File: config.mk
export PLATFORM = ihp-sg13g2
export DESIGN_NAME = mem_port_arbiter
export DESIGN_NICKNAME = d
export VERILOG_FILES = /design/src/rtl/mem_port_arbiter_pkg.sv /design/src/rtl/mem_port_arbiter.sv
export SDC_FILE = /design/constraint.sdc
export NUM_CORES = 1
export LEC_CHECK = 0
export ABC_AREA = 0
export BUFFER_PORTS_ARGS = -buffer_cell sg13g2_buf_2
export CORE_UTILIZATION = 49
export CTS_CLUSTER_SIZE = 8
export DETAILED_ROUTE_END_ITERATION = 10
export GPL_TIMING_DRIVEN = 0
export PLACE_DENSITY = 0.87
export SYNTH_ARGS = -nofsm -noshare
export SYNTH_HDL_FRONTEND = slang
export SYNTH_SLANG_ARGS = --single-unit
File: constraint.sdc
create_clock -name clk -period 1.4 [get_ports clk]
set_clock_uncertainty 0.2 [all_clocks]
set_input_delay 0.28 -clock clk [delete_from_list [all_inputs] [get_ports clk]]
set_output_delay 0.28 -clock clk [all_outputs]
set_load 0.05 [all_outputs]
File: src/rtl/mem_port_arbiter_pkg.sv
// rtl/mem_port_arbiter_pkg.sv - arbiter state encoding and shared access width constants
package mem_port_arbiter_pkg;

  typedef enum logic [1:0] {
    ARB_IDLE   = 2'd0,
    ARB_SRV_IF = 2'd1,
    ARB_SRV_DM = 2'd2
  } arb_state_t;

  localparam logic [3:0] WIDTH_BYTE = 4'd1;
  localparam logic [3:0] WIDTH_HALF = 4'd2;
  localparam logic [3:0] WIDTH_WORD = 4'd4;

  localparam int STARVE_CNT_W = 4;

endpackage

File: src/rtl/mem_port_arbiter.sv
// rtl/mem_port_arbiter.sv - shares one single-ported memory between fetch and data requesters
// Data wins by default; a saturating starvation counter forces a fetch grant at STARVE_LIMIT.
module mem_port_arbiter
  import mem_port_arbiter_pkg::*;
#(
  parameter int ADDR_WIDTH   = 32,
  parameter int DATA_WIDTH   = 32,
  parameter int STARVE_LIMIT = 4
) (
  input  logic                  clk,
  input  logic                  reset,
  input  logic                  if_req,
  input  logic [ADDR_WIDTH-1:0] if_addr,
  output logic [DATA_WIDTH-1:0] if_rdata,
  output logic                  if_valid,
  output logic                  if_busy,
  input  logic                  dm_req,
  input  logic                  dm_we,
  input  logic [3:0]            dm_width,
  input  logic [ADDR_WIDTH-1:0] dm_addr,
  input  logic [DATA_WIDTH-1:0] dm_wdata,
  output logic [DATA_WIDTH-1:0] dm_rdata,
  output logic                  dm_valid,
  output logic                  dm_busy,
  output logic                  mem_req,
  output logic                  mem_we,
  output logic [3:0]            mem_width,
  output logic [ADDR_WIDTH-1:0] mem_addr,
  output logic [DATA_WIDTH-1:0] mem_wdata,
  input  logic                  mem_ack,
  input  logic [DATA_WIDTH-1:0] mem_rdata
);

  localparam logic [STARVE_CNT_W-1:0] STARVE_MAX = STARVE_CNT_W'(STARVE_LIMIT);

  arb_state_t              state, state_d;
  logic [STARVE_CNT_W-1:0] starve_cnt, starve_d;

  logic                  mem_req_d, mem_we_d;
  logic [3:0]            mem_width_d;
  logic [ADDR_WIDTH-1:0] mem_addr_d;
  logic [DATA_WIDTH-1:0] mem_wdata_d;
  logic [DATA_WIDTH-1:0] if_rdata_d, dm_rdata_d;
  logic                  if_valid_d, dm_valid_d;
  logic                  grant_dm;

  assign grant_dm = dm_req && (!if_req || (starve_cnt < STARVE_MAX));

  assign if_busy = if_req & ~if_valid;
  assign dm_busy = dm_req & ~dm_valid;

  always_comb begin
    state_d     = state;
    starve_d    = starve_cnt;
    mem_req_d   = mem_req;
    mem_we_d    = mem_we;
    mem_width_d = mem_width;
    mem_addr_d  = mem_addr;
    mem_wdata_d = mem_wdata;
    if_rdata_d  = if_rdata;
    dm_rdata_d  = dm_rdata;
    if_valid_d  = 1'b0;
    dm_valid_d  = 1'b0;

    case (state)
      ARB_IDLE: begin
        // mem_ack seen here belongs to nothing we issued and is dropped
        if (grant_dm) begin
          state_d     = ARB_SRV_DM;
          mem_req_d   = 1'b1;
          mem_we_d    = dm_we;
          mem_width_d = dm_width;
          mem_addr_d  = dm_addr;
          mem_wdata_d = dm_wdata;
          if (!if_req) begin
            starve_d = '0;
          end else if (starve_cnt < STARVE_MAX) begin
            starve_d = starve_cnt + 1'b1;
          end
        end else if (if_req) begin
          state_d     = ARB_SRV_IF;
          mem_req_d   = 1'b1;
          mem_we_d    = 1'b0;
          mem_width_d = WIDTH_WORD;
          mem_addr_d  = if_addr;
          starve_d    = '0;
        end
      end

      ARB_SRV_IF: begin
        if (mem_ack) begin
          state_d    = ARB_IDLE;
          mem_req_d  = 1'b0;
          if_valid_d = 1'b1;
          if_rdata_d = mem_rdata;
        end
      end

      ARB_SRV_DM: begin
        if (mem_ack) begin
          state_d    = ARB_IDLE;
          mem_req_d  = 1'b0;
          dm_valid_d = 1'b1;
          // stores keep the last load result visible
          if (!mem_we) begin
            dm_rdata_d = mem_rdata;
          end
        end
      end

      default: begin
        state_d   = ARB_IDLE;
        mem_req_d = 1'b0;
      end
    endcase
  end

  always_ff @(posedge clk or negedge reset) begin
    if (!reset) begin
      state      <= ARB_IDLE;
      starve_cnt <= '0;
      mem_req    <= 1'b0;
      mem_we     <= 1'b0;
      mem_width  <= 4'd0;
      mem_addr   <= '0;
      mem_wdata  <= '0;
      if_rdata   <= '0;
      dm_rdata   <= '0;
      if_valid   <= 1'b0;
      dm_valid   <= 1'b0;
    end else begin
      state      <= state_d;
      starve_cnt <= starve_d;
      mem_req    <= mem_req_d;
      mem_we     <= mem_we_d;
      mem_width  <= mem_width_d;
      mem_addr   <= mem_addr_d;
      mem_wdata  <= mem_wdata_d;
      if_rdata   <= if_rdata_d;
      dm_rdata   <= dm_rdata_d;
      if_valid   <= if_valid_d;
      dm_valid   <= dm_valid_d;
    end
  end

endmodule
# == After elaboration in Yosys (flattened, before gate mapping) ==
# Cells that the tools add are included.
# word_totals
n_memories,0
register_bits,142
in_bits,138
mem_bits_ro,0
latchBits,0
mem_bits_rw,0
word_cells,56
# classes
n_bitwise,5
div_mod_pow,0
multipliers,0
mux,21
n_shift,0
magnitude_cmp,1
addsub,1
n_reduce_logical,12
n_eq_ne,5
# op_table
op,n
$mux 32,2
$mux 4,6
$mux 1,8
$reduce_and 2->1,4
$mux 2,3
$reduce_and 3->1,2
$add 4x1->4 const B,1
$lt 4x3->1 const B,1
$pmux 2 s2,1
$ne 3x2->1 const B,1
$ne 3x3->1 const B,1
$not 1->1,3
$and 1x1->1,2
$eq 2x1->1 const B,1
$eq 2x2->1 const B,1
$logic_not 2->1,1
$ne 2x1->1 const B,1
$pmux 1 s2,1
$reduce_bool 2->1,1
$reduce_or 2->1,1
$logic_and 1x1->1,1
$logic_not 1->1,1
$logic_or 1x1->1,1

# == Logic depth before layout (Yosys ltp) ==
# Gate-level depths: netlist of the first run.
# depth
word_depth,5
depth_mapped,6
depth_no_buf,3

# == Worst setup path after synthesis of the first run ==
# Ideal clock, no wire load.
# synth_path
path_type,input to output
start,in dm_req
end,out dm_busy
path_stages,5
t_arrival_ns,0.944
path_buffers,3
slack_ns,-0.024
path_cell_list,buf_4 -> inv_1 -> buf_4 -> buf_2 -> nor2_1
# synth_via
elab_chain_cells,1
# synth_lines
item,line,source
from (decl),mem_port_arbiter.sv:17,"input logic dm_req,"
$and 1x1->1,mem_port_arbiter.sv:50,assign dm_busy = dm_req & ~dm_valid;
to (decl),mem_port_arbiter.sv:24,"output logic dm_busy,"
# Every way passes these cells.

# == Final worst setup path of the first run ==
# Same ends and word-level chain as after synthesis.

==> results of run 1 <==
==> cell families (layout without fill, tap and decap cells) <==
kind of cell | after synthesis | count (layout) | synth area share (%)
AO/OA/AOI/OAI | 112 | 112 | 11.22
buffers and inverters | 83 | 596 | 6.353
multiplexers | 96 | 96 | 15.63
AND/OR/NAND/NOR | 59 | 59 | 4.940
flip-flops | 141 | 141 | 61.86
==> registers in the layout, summed over array words and instances, names as in the netlist <==
register    count
dm_rdata       32
dm_valid        1
if_rdata       32
if_valid        1
mem_addr       32
mem_req         1
mem_wdata      32
mem_we          1
mem_width       4
starve_cnt      3
state           2
==> power breakdown <==
part	internal (uW)	total, uW	switching, uW
registers	8160	8950	795
clock network	3410	4940	1530
logic	2840	8060	5220
==> final timing paths <==
check,start,to,slack [ns],cells after the start
hold / removal,if_req,mem_addr[31],0.02,3
max in group asynchronous,reset,mem_addr[16],0.13,5
min in group asynchronous,reset,mem_wdata[5],0.22,3
setup reg to reg,starve_cnt[2],mem_addr[7],0.04,6
hold reg to reg,mem_addr[4],mem_addr[4],0.10,2
setup / recovery,dm_req,dm_busy,0.03,8
==> timing repair <==
action / CTS / global route
hold endpoints to repair: 138 / 0
pin swaps: 4 / 4
setup buffers: 6 / 5
hold buffers: 107 / 0
endpoints found under the setup margin: 79 / 93
resized for setup: 23 / 13
==> through the flow <==
stage	hold WS, ns	setup WS (ns)
floorplan	0.08799	0.01108
global placement	0.07905	-1.029
detailed placement	0.08574	-0.4812
CTS	0.002279	0.0004949
global route	0.009474	-0.003176
finish	0.01511	0.03489
==> cell usage in the layout (no fill, tap or decap), drive strengths merged <==
master,count
nor2,6
nor4,1
and2,32
a21o,3
a221oi,31
nand4,2
nand2,4
nand2b,3
or2,2
buf,436
o21ai,44
dlygate4sd2,1
dlygate4sd3,105
mux2,96
nor2b,3
a21oi,2
a22oi,32
dfrbpq,141
nor3,3
nand3,2
nand3b,1
inv,54
==> routing by layer <==
layer	part of all wire, %	up-vias	GRT usage (%)	routed length [um]
Metal4	5.9	4	0.4543	2121
Metal3	42	332	20.12	15080
Metal1	-	2895	-	-
Metal5	0.080	-	0	29
Metal2	52	3019	36.19	18980
==> layout make-up <==
cell class              count  share of cell area, %
plain buffers              41                  2.802
clock buffers              49                  8.539
clock inverters            13                 0.4017
inverters                  41                  1.267
multi-input cells         267                  20.18
flip-flops and latches    141                  39.24
repair buffers            452                  27.58
==> worst max-delay path, cell delays in order <==
cell and delay (ns):
buf_4 0.08, buf_8 0.08, inv_1 0.04, buf_4 0.08
buf_8 0.08, buf_8 0.08, nor2_2 0.06, buf_8 0.10
==> impl_metrics.csv, run 1 <==
group,metric,value,unit
status,run_status,"finished with violations",
status,violations,"max-fanout violations",
detailed_routing,wl,36.20,mm
synth,synth.net_count,629,
placement,place_inst,826,
clocking,clk_transition_reported_paths,0.03,ns
synth,synth_largest_area_cell,"dfrbpq_1",
layout,final_cell_count_no_fill,1004,
detailed_routing,drt_pass1_iterations,5,
timing,timing.slew.headroom,90.11,%
detailed_routing,drt.antenna.violating_nets,0,
placement,gp_congestion,0.5901,
floorplanning,io_pins,276,
layout,final_layout_size_suffix_gt1_share,37.85,%
synth,synth.top_cells.by_area,"dfrbpq_1, mux2_1, a221oi_1",
clocking,numCtsBuffers,49,
timing,maxClockFrequency,732.5,MHz
floorplanning,die_x,186.0,um
floorplanning,initial_core_util,50.42,%
power_and_ir_drop,leakagePower,0.4953,uW
detailed_routing,drtIter0Drc,553,
synth,post_synth.cell_area_avg,22.74,um2
synth,postSynth.topFlopCell,"dfrbpq_1",
floorplanning,placement_rows,39,
clocking,tritoncts,"done",
timing,min_period,1.365,ns
setup_path,critical_path.endpoint_type,"output port",
timing,slew_viol_final,0,
run,max_cap_violations,0,
floorplanning,coreArea,0.02215,mm2
power_and_ir_drop,cellPowerDensity,1246,mW/mm2
placement,dpl-instance-area,0.01410,mm2
detailed_routing,route.vias.total,6250,
floorplanning,well_tap_count,0,
synth,post_synth_inst_count,491,
synth,yosysMostFrequentCell,"dfrbpq_1",
timing,final_setup_viols,0,
clocking,clock_path_buffers,3,
detailed_routing,wire_per_inst,36.06,um
timing,tightestPinTransition,0.2481,ns
clocking,worstSkewPairLatency,0.36,ns
grt,grt_pass1_wl,52.60,mm
power_and_ir_drop,vdd.ir_drop.worst,0.01177,V
synth,yosysWarningCount,1,
synth,yosys_register_bits,141,
floorplanning,die-area,0.03458,mm2
synth,syn-cell-area,0.01117,mm2
layout,antennaDiodeCount,0,
power_and_ir_drop,total_power,21960,uW
detailed_routing,drc_errors,0,
layout,nNetsFinal,1131,
layout,design_area,0.01761,mm2
layout,n_fill_cell,709,
setup_path,timing.critical_path.arrival,0.89,ns
grt,grt_overflow_total,0,
layout,multi_input_comb_area,0.003554,mm2
grt,grt_antenna_before_repair,0,
clocking,cts-htree-levels,5,
hold_path,timing.hold.worst.class,"primary input to register",
grt,track_usage,13.76,%
placement,io_buffers,273,
setup_path,setup.worst_path.class,"primary input to output port",
timing,drv_fanout,1,
layout,final_core_util,79.53,%
setup_path,crit_required,0.92,ns
synth,synth.yosys.seq_area_share,61.86,%
synth,netlist-cell-type-count,29,
floorplanning,die_h,186.0,um
timing,timing.setup.tns,0,ns
placement,hpwl_detailed,23.20,mm
setup_path,crit_path_start_kind,"primary input",
synth,yosys.area.top_type_share,61.86,%
grt,grt_pass1_vias,6416,
layout,sequential_cell_area,0.006911,mm2
timing,report.final.hold_viol_count,0,
detailed_routing,viasPerCell,6.225,
timing,final.period_utilization,97.51,%
setup_path,path_max_fanout,8,
clocking,clock-sinks,141,
clocking,ctsRootBufferMaster,"buf_8",
grt,pin_count_of_the_biggest_net_entering_global_routing,17,
synth,synth_top_cells_by_count,"dfrbpq_1, mux2_1, o21ai_1",
layout,area_growth,57.73,%
Power figures use the tool's default switching activity.
==> inputs of run 2 (changes only) <==
Settings changed: GPL_TIMING_DRIVEN 0 to 1.
==> impl_metrics.csv, run 2 (same netlist as run 1, synthesis figures left out) <==
group,metric,value,unit
detailed_routing,top_signal_layer_used,"Metal5",
detailed_routing,drc_errors,0,
status,run_status,"finished with violations",
clocking,clock_path_buffers,3,
floorplanning,placement_rows,39,
timing,slew_viol_final,0,
floorplanning,coreArea,0.02215,mm2
hold_path,timing.hold.worst.class,"primary input to register",
hold_path,hold_path_end,"mem_addr[31]",
timing,timing.setup.tns,0,ns
floorplanning,die_x,186.0,um
clocking,cts-htree-levels,5,
layout,nNetsFinal,1115,
timing,final.period_utilization,97.27,%
detailed_routing,drt.antenna.violating_nets,0,
grt,grt_antenna_before_repair,0,
power_and_ir_drop,cellPowerDensity,1252,mW/mm2
power_and_ir_drop,leakagePower,0.5020,uW
setup_path,reg2reg_to,"mem_wdata[15]",
layout,multi_input_comb_area,0.003558,mm2
grt,track_usage,13.40,%
setup_path,crit_required,1.44,ns
timing,maxClockFrequency,734.3,MHz
detailed_routing,wl,35.48,mm
power_and_ir_drop,vdd.ir_drop.worst,0.01015,V
setup_path,max_stage_delay,0.37,ns
power_and_ir_drop,internal-power,14220,uW
power_and_ir_drop,power.combinational.fraction,35.7,%
timing,final_setup_viols,0,
power_and_ir_drop,power.switching,7529,uW
grt,grt_pass1_vias,6296,
run,max_cap_violations,0,
hold_path,worst_hold_path.num_cells,4,
layout,final_common_cell,"buf_2",
power_and_ir_drop,power.switching_fraction,34.62,%
detailed_routing,wire_per_inst,35.91,um
layout,sequential_cell_area,0.006907,mm2
layout,antennaDiodeCount,0,
detailed_routing,detailroute.wirelength.metal4,2.180,mm
grt,grt_overflow_total,0,
setup_path,worst-r2r-setup-slack,0.10,ns
setup_path,critPathSlowestCell,"dlygate4sd3_1",
layout,final_layout_size_suffix_gt1_share,36.74,%
floorplanning,die-area,0.03458,mm2
setup_path,path_cells,"dlygate4sd3_1 > buf_2 > inv_1 > nor3_2 > buf_8 > buf_4 > mux2_1",
power_and_ir_drop,seq_power_share,41.5,%
timing,drv_fanout,1,
clocking,tritoncts,"done",
clocking,clk_transition_reported_paths,0.03,ns
detailed_routing,wirelength_metal2,18.97,mm
timing,worst_slack,0.03823,ns
clocking,clock-sinks,141,
setup_path,timing.critical_path.arrival,1.40,ns
status,violations,"max-fanout violations",
layout,mostFrequentLayoutCells,"buf_2, dfrbpq_1, dlygate4sd3_1, mux2_1, buf_1",
layout,n_fill_cell,744,
setup_path,setup.worst_path.class,"primary input to register",
timing,min_period,1.362,ns
placement,place_ws,0.002931,ns
setup_path,worst_path_dominant_cell_family,"buffers and inverters",
setup_path,crit-reg2reg-launch,"state[1]",
floorplanning,initial_core_util,50.42,%
placement,io_buffers,275,
detailed_routing,drt_pass1_iterations,5,
floorplanning,die_h,186.0,um
placement,gp_congestion,0.5922,
setup_path,logic_depth_of_the_worst_register_to_register_path,5,
timing,tightestPinTransition,0.2845,ns
detailed_routing,wl_metal3,14.33,mm
grt,grt_pass1_wl,51.18,mm
floorplanning,io_pins,276,
layout,area_growth,55.58,%
power_and_ir_drop,share_of_power_burned_in_the_clock_network,22.7,%
timing,timing.slew.headroom,88.65,%
floorplanning,well_tap_count,0,
clocking,numCtsBuffers,49,
timing,report.final.hold_viol_count,0,
setup_path,cp_num_buf_inv,5,
setup_path,critical_path.endpoint_type,"register",
clocking,ctsRootBufferMaster,"buf_8",
detailed_routing,viasPerCell,6.233,
detailed_routing,drtIter0Drc,488,
setup_path,crit_path_start_kind,"primary input",
setup_path,path_max_fanout,8,
clocking,worstSkewPairLatency,0.36,ns
placement,hpwl_detailed,23.17,mm
grt,pin_count_of_the_biggest_net_entering_global_routing,17,
detailed_routing,route.vias.total,6158,
hold_path,min_from,"if_req",
timing,rsz0062_at_grt,"no",
==> run 2: cell count changes in the layout (fill, tap and decap cells not counted) <==
cell,previous run,this run
dlygate4sd2_1,1,0
dlygate4sd3_1,105,104
buf_1,67,69
buf_8,43,41
nor2_2,3,4
dfrbpq_2,2,0
buf_2,294,289
nor2_1,3,2
dfrbpq_1,139,141
buf_4,16,7
==> run 2: per-stage QoR <==
step / total power, uW / area (um2) / hold slack, ns / utilization, % / cells
2_1_floorplan: 13880 / 11170 / 0.08799 / - / 491
3_3_place_gp: 16070 / 14080 / 0.08498 / 63.56 / 821
3_5_place_dp: 16310 / 14090 / 0.08881 / 63.59 / 822
4_1_cts: 21470 / 17370 / 0.02292 / 78.41 / 988
5_1_grt: 22380 / 17370 / 0.03521 / 78.45 / 988
6_report: 21750 / 17370 / 0.03538 / 78.45 / 988
==> run 2: worst max path at each step <==
stage / from / end / slack (ns) / depth (start not counted)
3_5_place_dp: if_req / mem_wdata[6] / 0.003 / 6
4_1_cts: if_valid / if_busy / 0.04 / 2
3_3_place_gp: if_req / mem_wdata[11] / 0.05 / 6
2_1_floorplan: if_req / if_busy / 0.01 / 4
5_1_grt: if_valid / if_busy / 0.0003 / 2
6_report: mem_ack / dm_rdata[9] / 0.04 / 7
==> run 2: worst min-delay path: stages <==
cell and delay, ns:
buf_2 0.08, nand2_2 0.07, nand4_1 0.06, nand3_1 0.06
==> run 2: repair_timing <==
item | CTS | global route
endpoints found under the hold margin | 138 | 0
cloned | 0 | 0
resized for setup | 2 | 2
hold buffers | 104 | 0
setup buffers | 0 | 0
setup endpoints to repair | 1 | 8
==> run 2: area by class of cell <==
type | instances | share of cell area [%]
repair buffers | 477 | 29.42
clock buffers | 49 | 8.657
clock inverters | 13 | 0.4073
multi-input cells | 267 | 20.48
inverters | 41 | 1.284
flip-flops and latches | 141 | 39.76
==> run 2: power by group through the flow <==
stage	clock, uW	combinational (uW)	sequential [uW]
2_1_floorplan	0	2030	11900
3_3_place_gp	0	7220	8850
3_5_place_dp	0	7370	8940
4_1_cts	4900	7620	8940
5_1_grt	5140	8090	9150
6_report	4950	7770	9030
==> run 2: routing by layer <==
metal   up-vias  GRT usage, %
Metal3      325         18.91
Metal2     2968         35.19
Metal5        -             0
Metal4        2         1.363
Metal1     2863             -
==> inputs of run 3 (changes only) <==
Settings changed: CORE_UTILIZATION 49 to 45, PLACE_DENSITY 0.87 to 0.84.
Clock period 1.4 ns to 1.25 ns, I/O delays scaled along.
==> impl_metrics.csv, run 3 (same netlist as run 1, synthesis figures left out) <==
group,metric,value,unit
timing,final_setup_viols,0,
power_and_ir_drop,total_power,24670,uW
detailed_routing,drt_pass1_iterations,7,
layout,final_core_util,74.48,%
clocking,cts-htree-levels,5,
detailed_routing,route.vias.total,6276,
placement,place_ws,-0.04957,ns
floorplanning,placement_rows,41,
layout,final_common_cell,"buf_2",
setup_path,max_stage_delay,0.19,ns
floorplanning,coreArea,0.02433,mm2
layout,area_growth,62.23,%
floorplanning,die-area,0.03707,mm2
grt,grt_antenna_before_repair,0,
timing,rsz0062_at_grt,"yes",
setup_path,critical_path.endpoint_type,"output port",
setup_path,worst_setup_path_startpoint,"if_valid",
grt,grt_pass1_vias,6322,
clocking,clock_path_buffers,3,
status,violations,"max-fanout violations",
setup_path,path_cells,"nor2_2 > buf_8",
detailed_routing,wire_per_inst,35.09,um
setup_path,worst-r2r-setup-slack,0.04,ns
detailed_routing,drtIter0Drc,525,
grt,grt_pass1_wl,51.68,mm
floorplanning,well_tap_count,0,
timing,maxClockFrequency,807.2,MHz
clocking,clk_transition_reported_paths,0.03,ns
setup_path,critPathSlowestCell,"dfrbpq_2",
timing,drv_fanout,1,
clocking,clock-sinks,141,
timing,fin_hold_ws,0.01222,ns
power_and_ir_drop,vdd.ir_drop.worst,0.02293,V
detailed_routing,drc_errors,0,
detailed_routing,viasPerCell,6.123,
hold_path,timing.hold.worst.class,"primary input to register",
setup_path,reg2reg_to,"dm_rdata[17]",
setup_path,cp-endpoint,"if_busy",
timing,slew_viol_final,0,
layout,mostFrequentLayoutCells,"buf_2, dfrbpq_1, dlygate4sd3_1, mux2_1, buf_1",
timing,final.period_utilization,99.11,%
setup_path,crit-reg2reg-launch,"state[0]",
setup_path,timing.critical_path.arrival,0.79,ns
setup_path,crit_required,0.80,ns
floorplanning,io_pins,276,
floorplanning,die_x,192.5,um
run,max_cap_violations,0,
timing,min_period,1.239,ns
timing,report.final.hold_viol_count,0,
setup_path,setup.worst_path.class,"register to output port",
status,run_status,"finished with violations",
timing,worst_slack,0.01109,ns
power_and_ir_drop,cellPowerDensity,1362,mW/mm2
timing,timing.slew.headroom,89.11,%
layout,antennaDiodeCount,0,
setup_path,crit_path_start_kind,"register",
layout,n_fill_cell,843,
detailed_routing,wl,35.96,mm
layout,nNetsFinal,1152,
grt,track_usage,12.71,%
grt,grt_overflow_total,0,
placement,hpwl_detailed,22.09,mm
floorplanning,initial_core_util,45.91,%
layout,final_layout_size_suffix_gt1_share,39.22,%
clocking,worstSkewPairLatency,0.36,ns
clocking,tritoncts,"done",
setup_path,logic_depth_of_the_worst_register_to_register_path,5,
placement,gp_congestion,0.6004,
timing,tightestPinTransition,0.2732,ns
clocking,numCtsBuffers,49,
power_and_ir_drop,leakagePower,0.6130,uW
floorplanning,die_h,192.5,um
placement,io_buffers,275,
clocking,ctsRootBufferMaster,"buf_8",
detailed_routing,drt.antenna.violating_nets,0,
setup_path,path_max_fanout,2,
grt,pin_count_of_the_biggest_net_entering_global_routing,17,
==> run 3: cell types whose count changed in the layout (fill, tap and decap cells not counted) <==
cell / delta
dfrbpq_2: +4
nand2_2: +1
inv_1: -1
buf_1: -15
nand2_1: -1
inv_2: +1
buf_4: +10
buf_2: +11
buf_8: +12
dfrbpq_1: -4
dlygate4sd3_1: +19
==> run 3: how the worst min path moves through the flow <==
stage | startpoint | to | slack [ns] | cells past startpoint
floorplan | starve_cnt[1] | starve_cnt[1] | 0.09 | 2
global placement | mem_width[3] | mem_width[3] | 0.08 | 2
detailed placement | mem_addr[26] | mem_addr[26] | 0.09 | 2
CTS | dm_addr[19] | mem_addr[19] | 0.00001 | 4
global route | dm_addr[24] | mem_addr[24] | 0.004 | 4
finish | dm_addr[24] | mem_addr[24] | 0.01 | 4
==> run 3: repair_timing <==
action | in CTS | in global routing
cloned | 0 | 0
setup buffers | 0 | 6
hold buffers | 123 | 0
gates resized for setup | 4 | 20
endpoints found under the hold margin | 137 | 0
pin swaps | 1 | 6
setup endpoints to repair | 2 | 92
==> run 3: stage by stage <==
stage	instance area, um2	TNS [ns]	instances
floorplan	11170	0	491
global placement	14370	0	834
detailed placement	14370	-0.9204	834
CTS	17980	-0.03964	1019
global route	18120	-0.05109	1025
finish	18120	0	1025
==> run 3: worst max-delay path: cells and delay by family (launching register included) <==
kind	cells	cell delay (ns)
flops	1	0.19
buf+inv	1	0.12
simple gates	1	0.11
==> run 3: per-layer routing <==
metal | GRT usage, % | wire length [um]
Metal3 | 17.83 | 14310
Metal2 | 34.75 | 19660
Metal5 | 0 | 0
Metal4 | 0.1205 | 1993
==> run 3: power by group <==
part	internal [uW]	switching (uW)	total, uW
registers	9140	925	10100
clock network	3820	1720	5540
logic	3280	5780	9070
==> run 3: cell type report <==
class	instances	area, um2	area share, %
multi-input combinational	267	3562	19.66
timing repair buffer	514	5841	32.24
sequential	141	6915	38.17
clock inverter	13	70.76	0.3906
clock buffer	49	1504	8.302
inverter	41	225.0	1.242
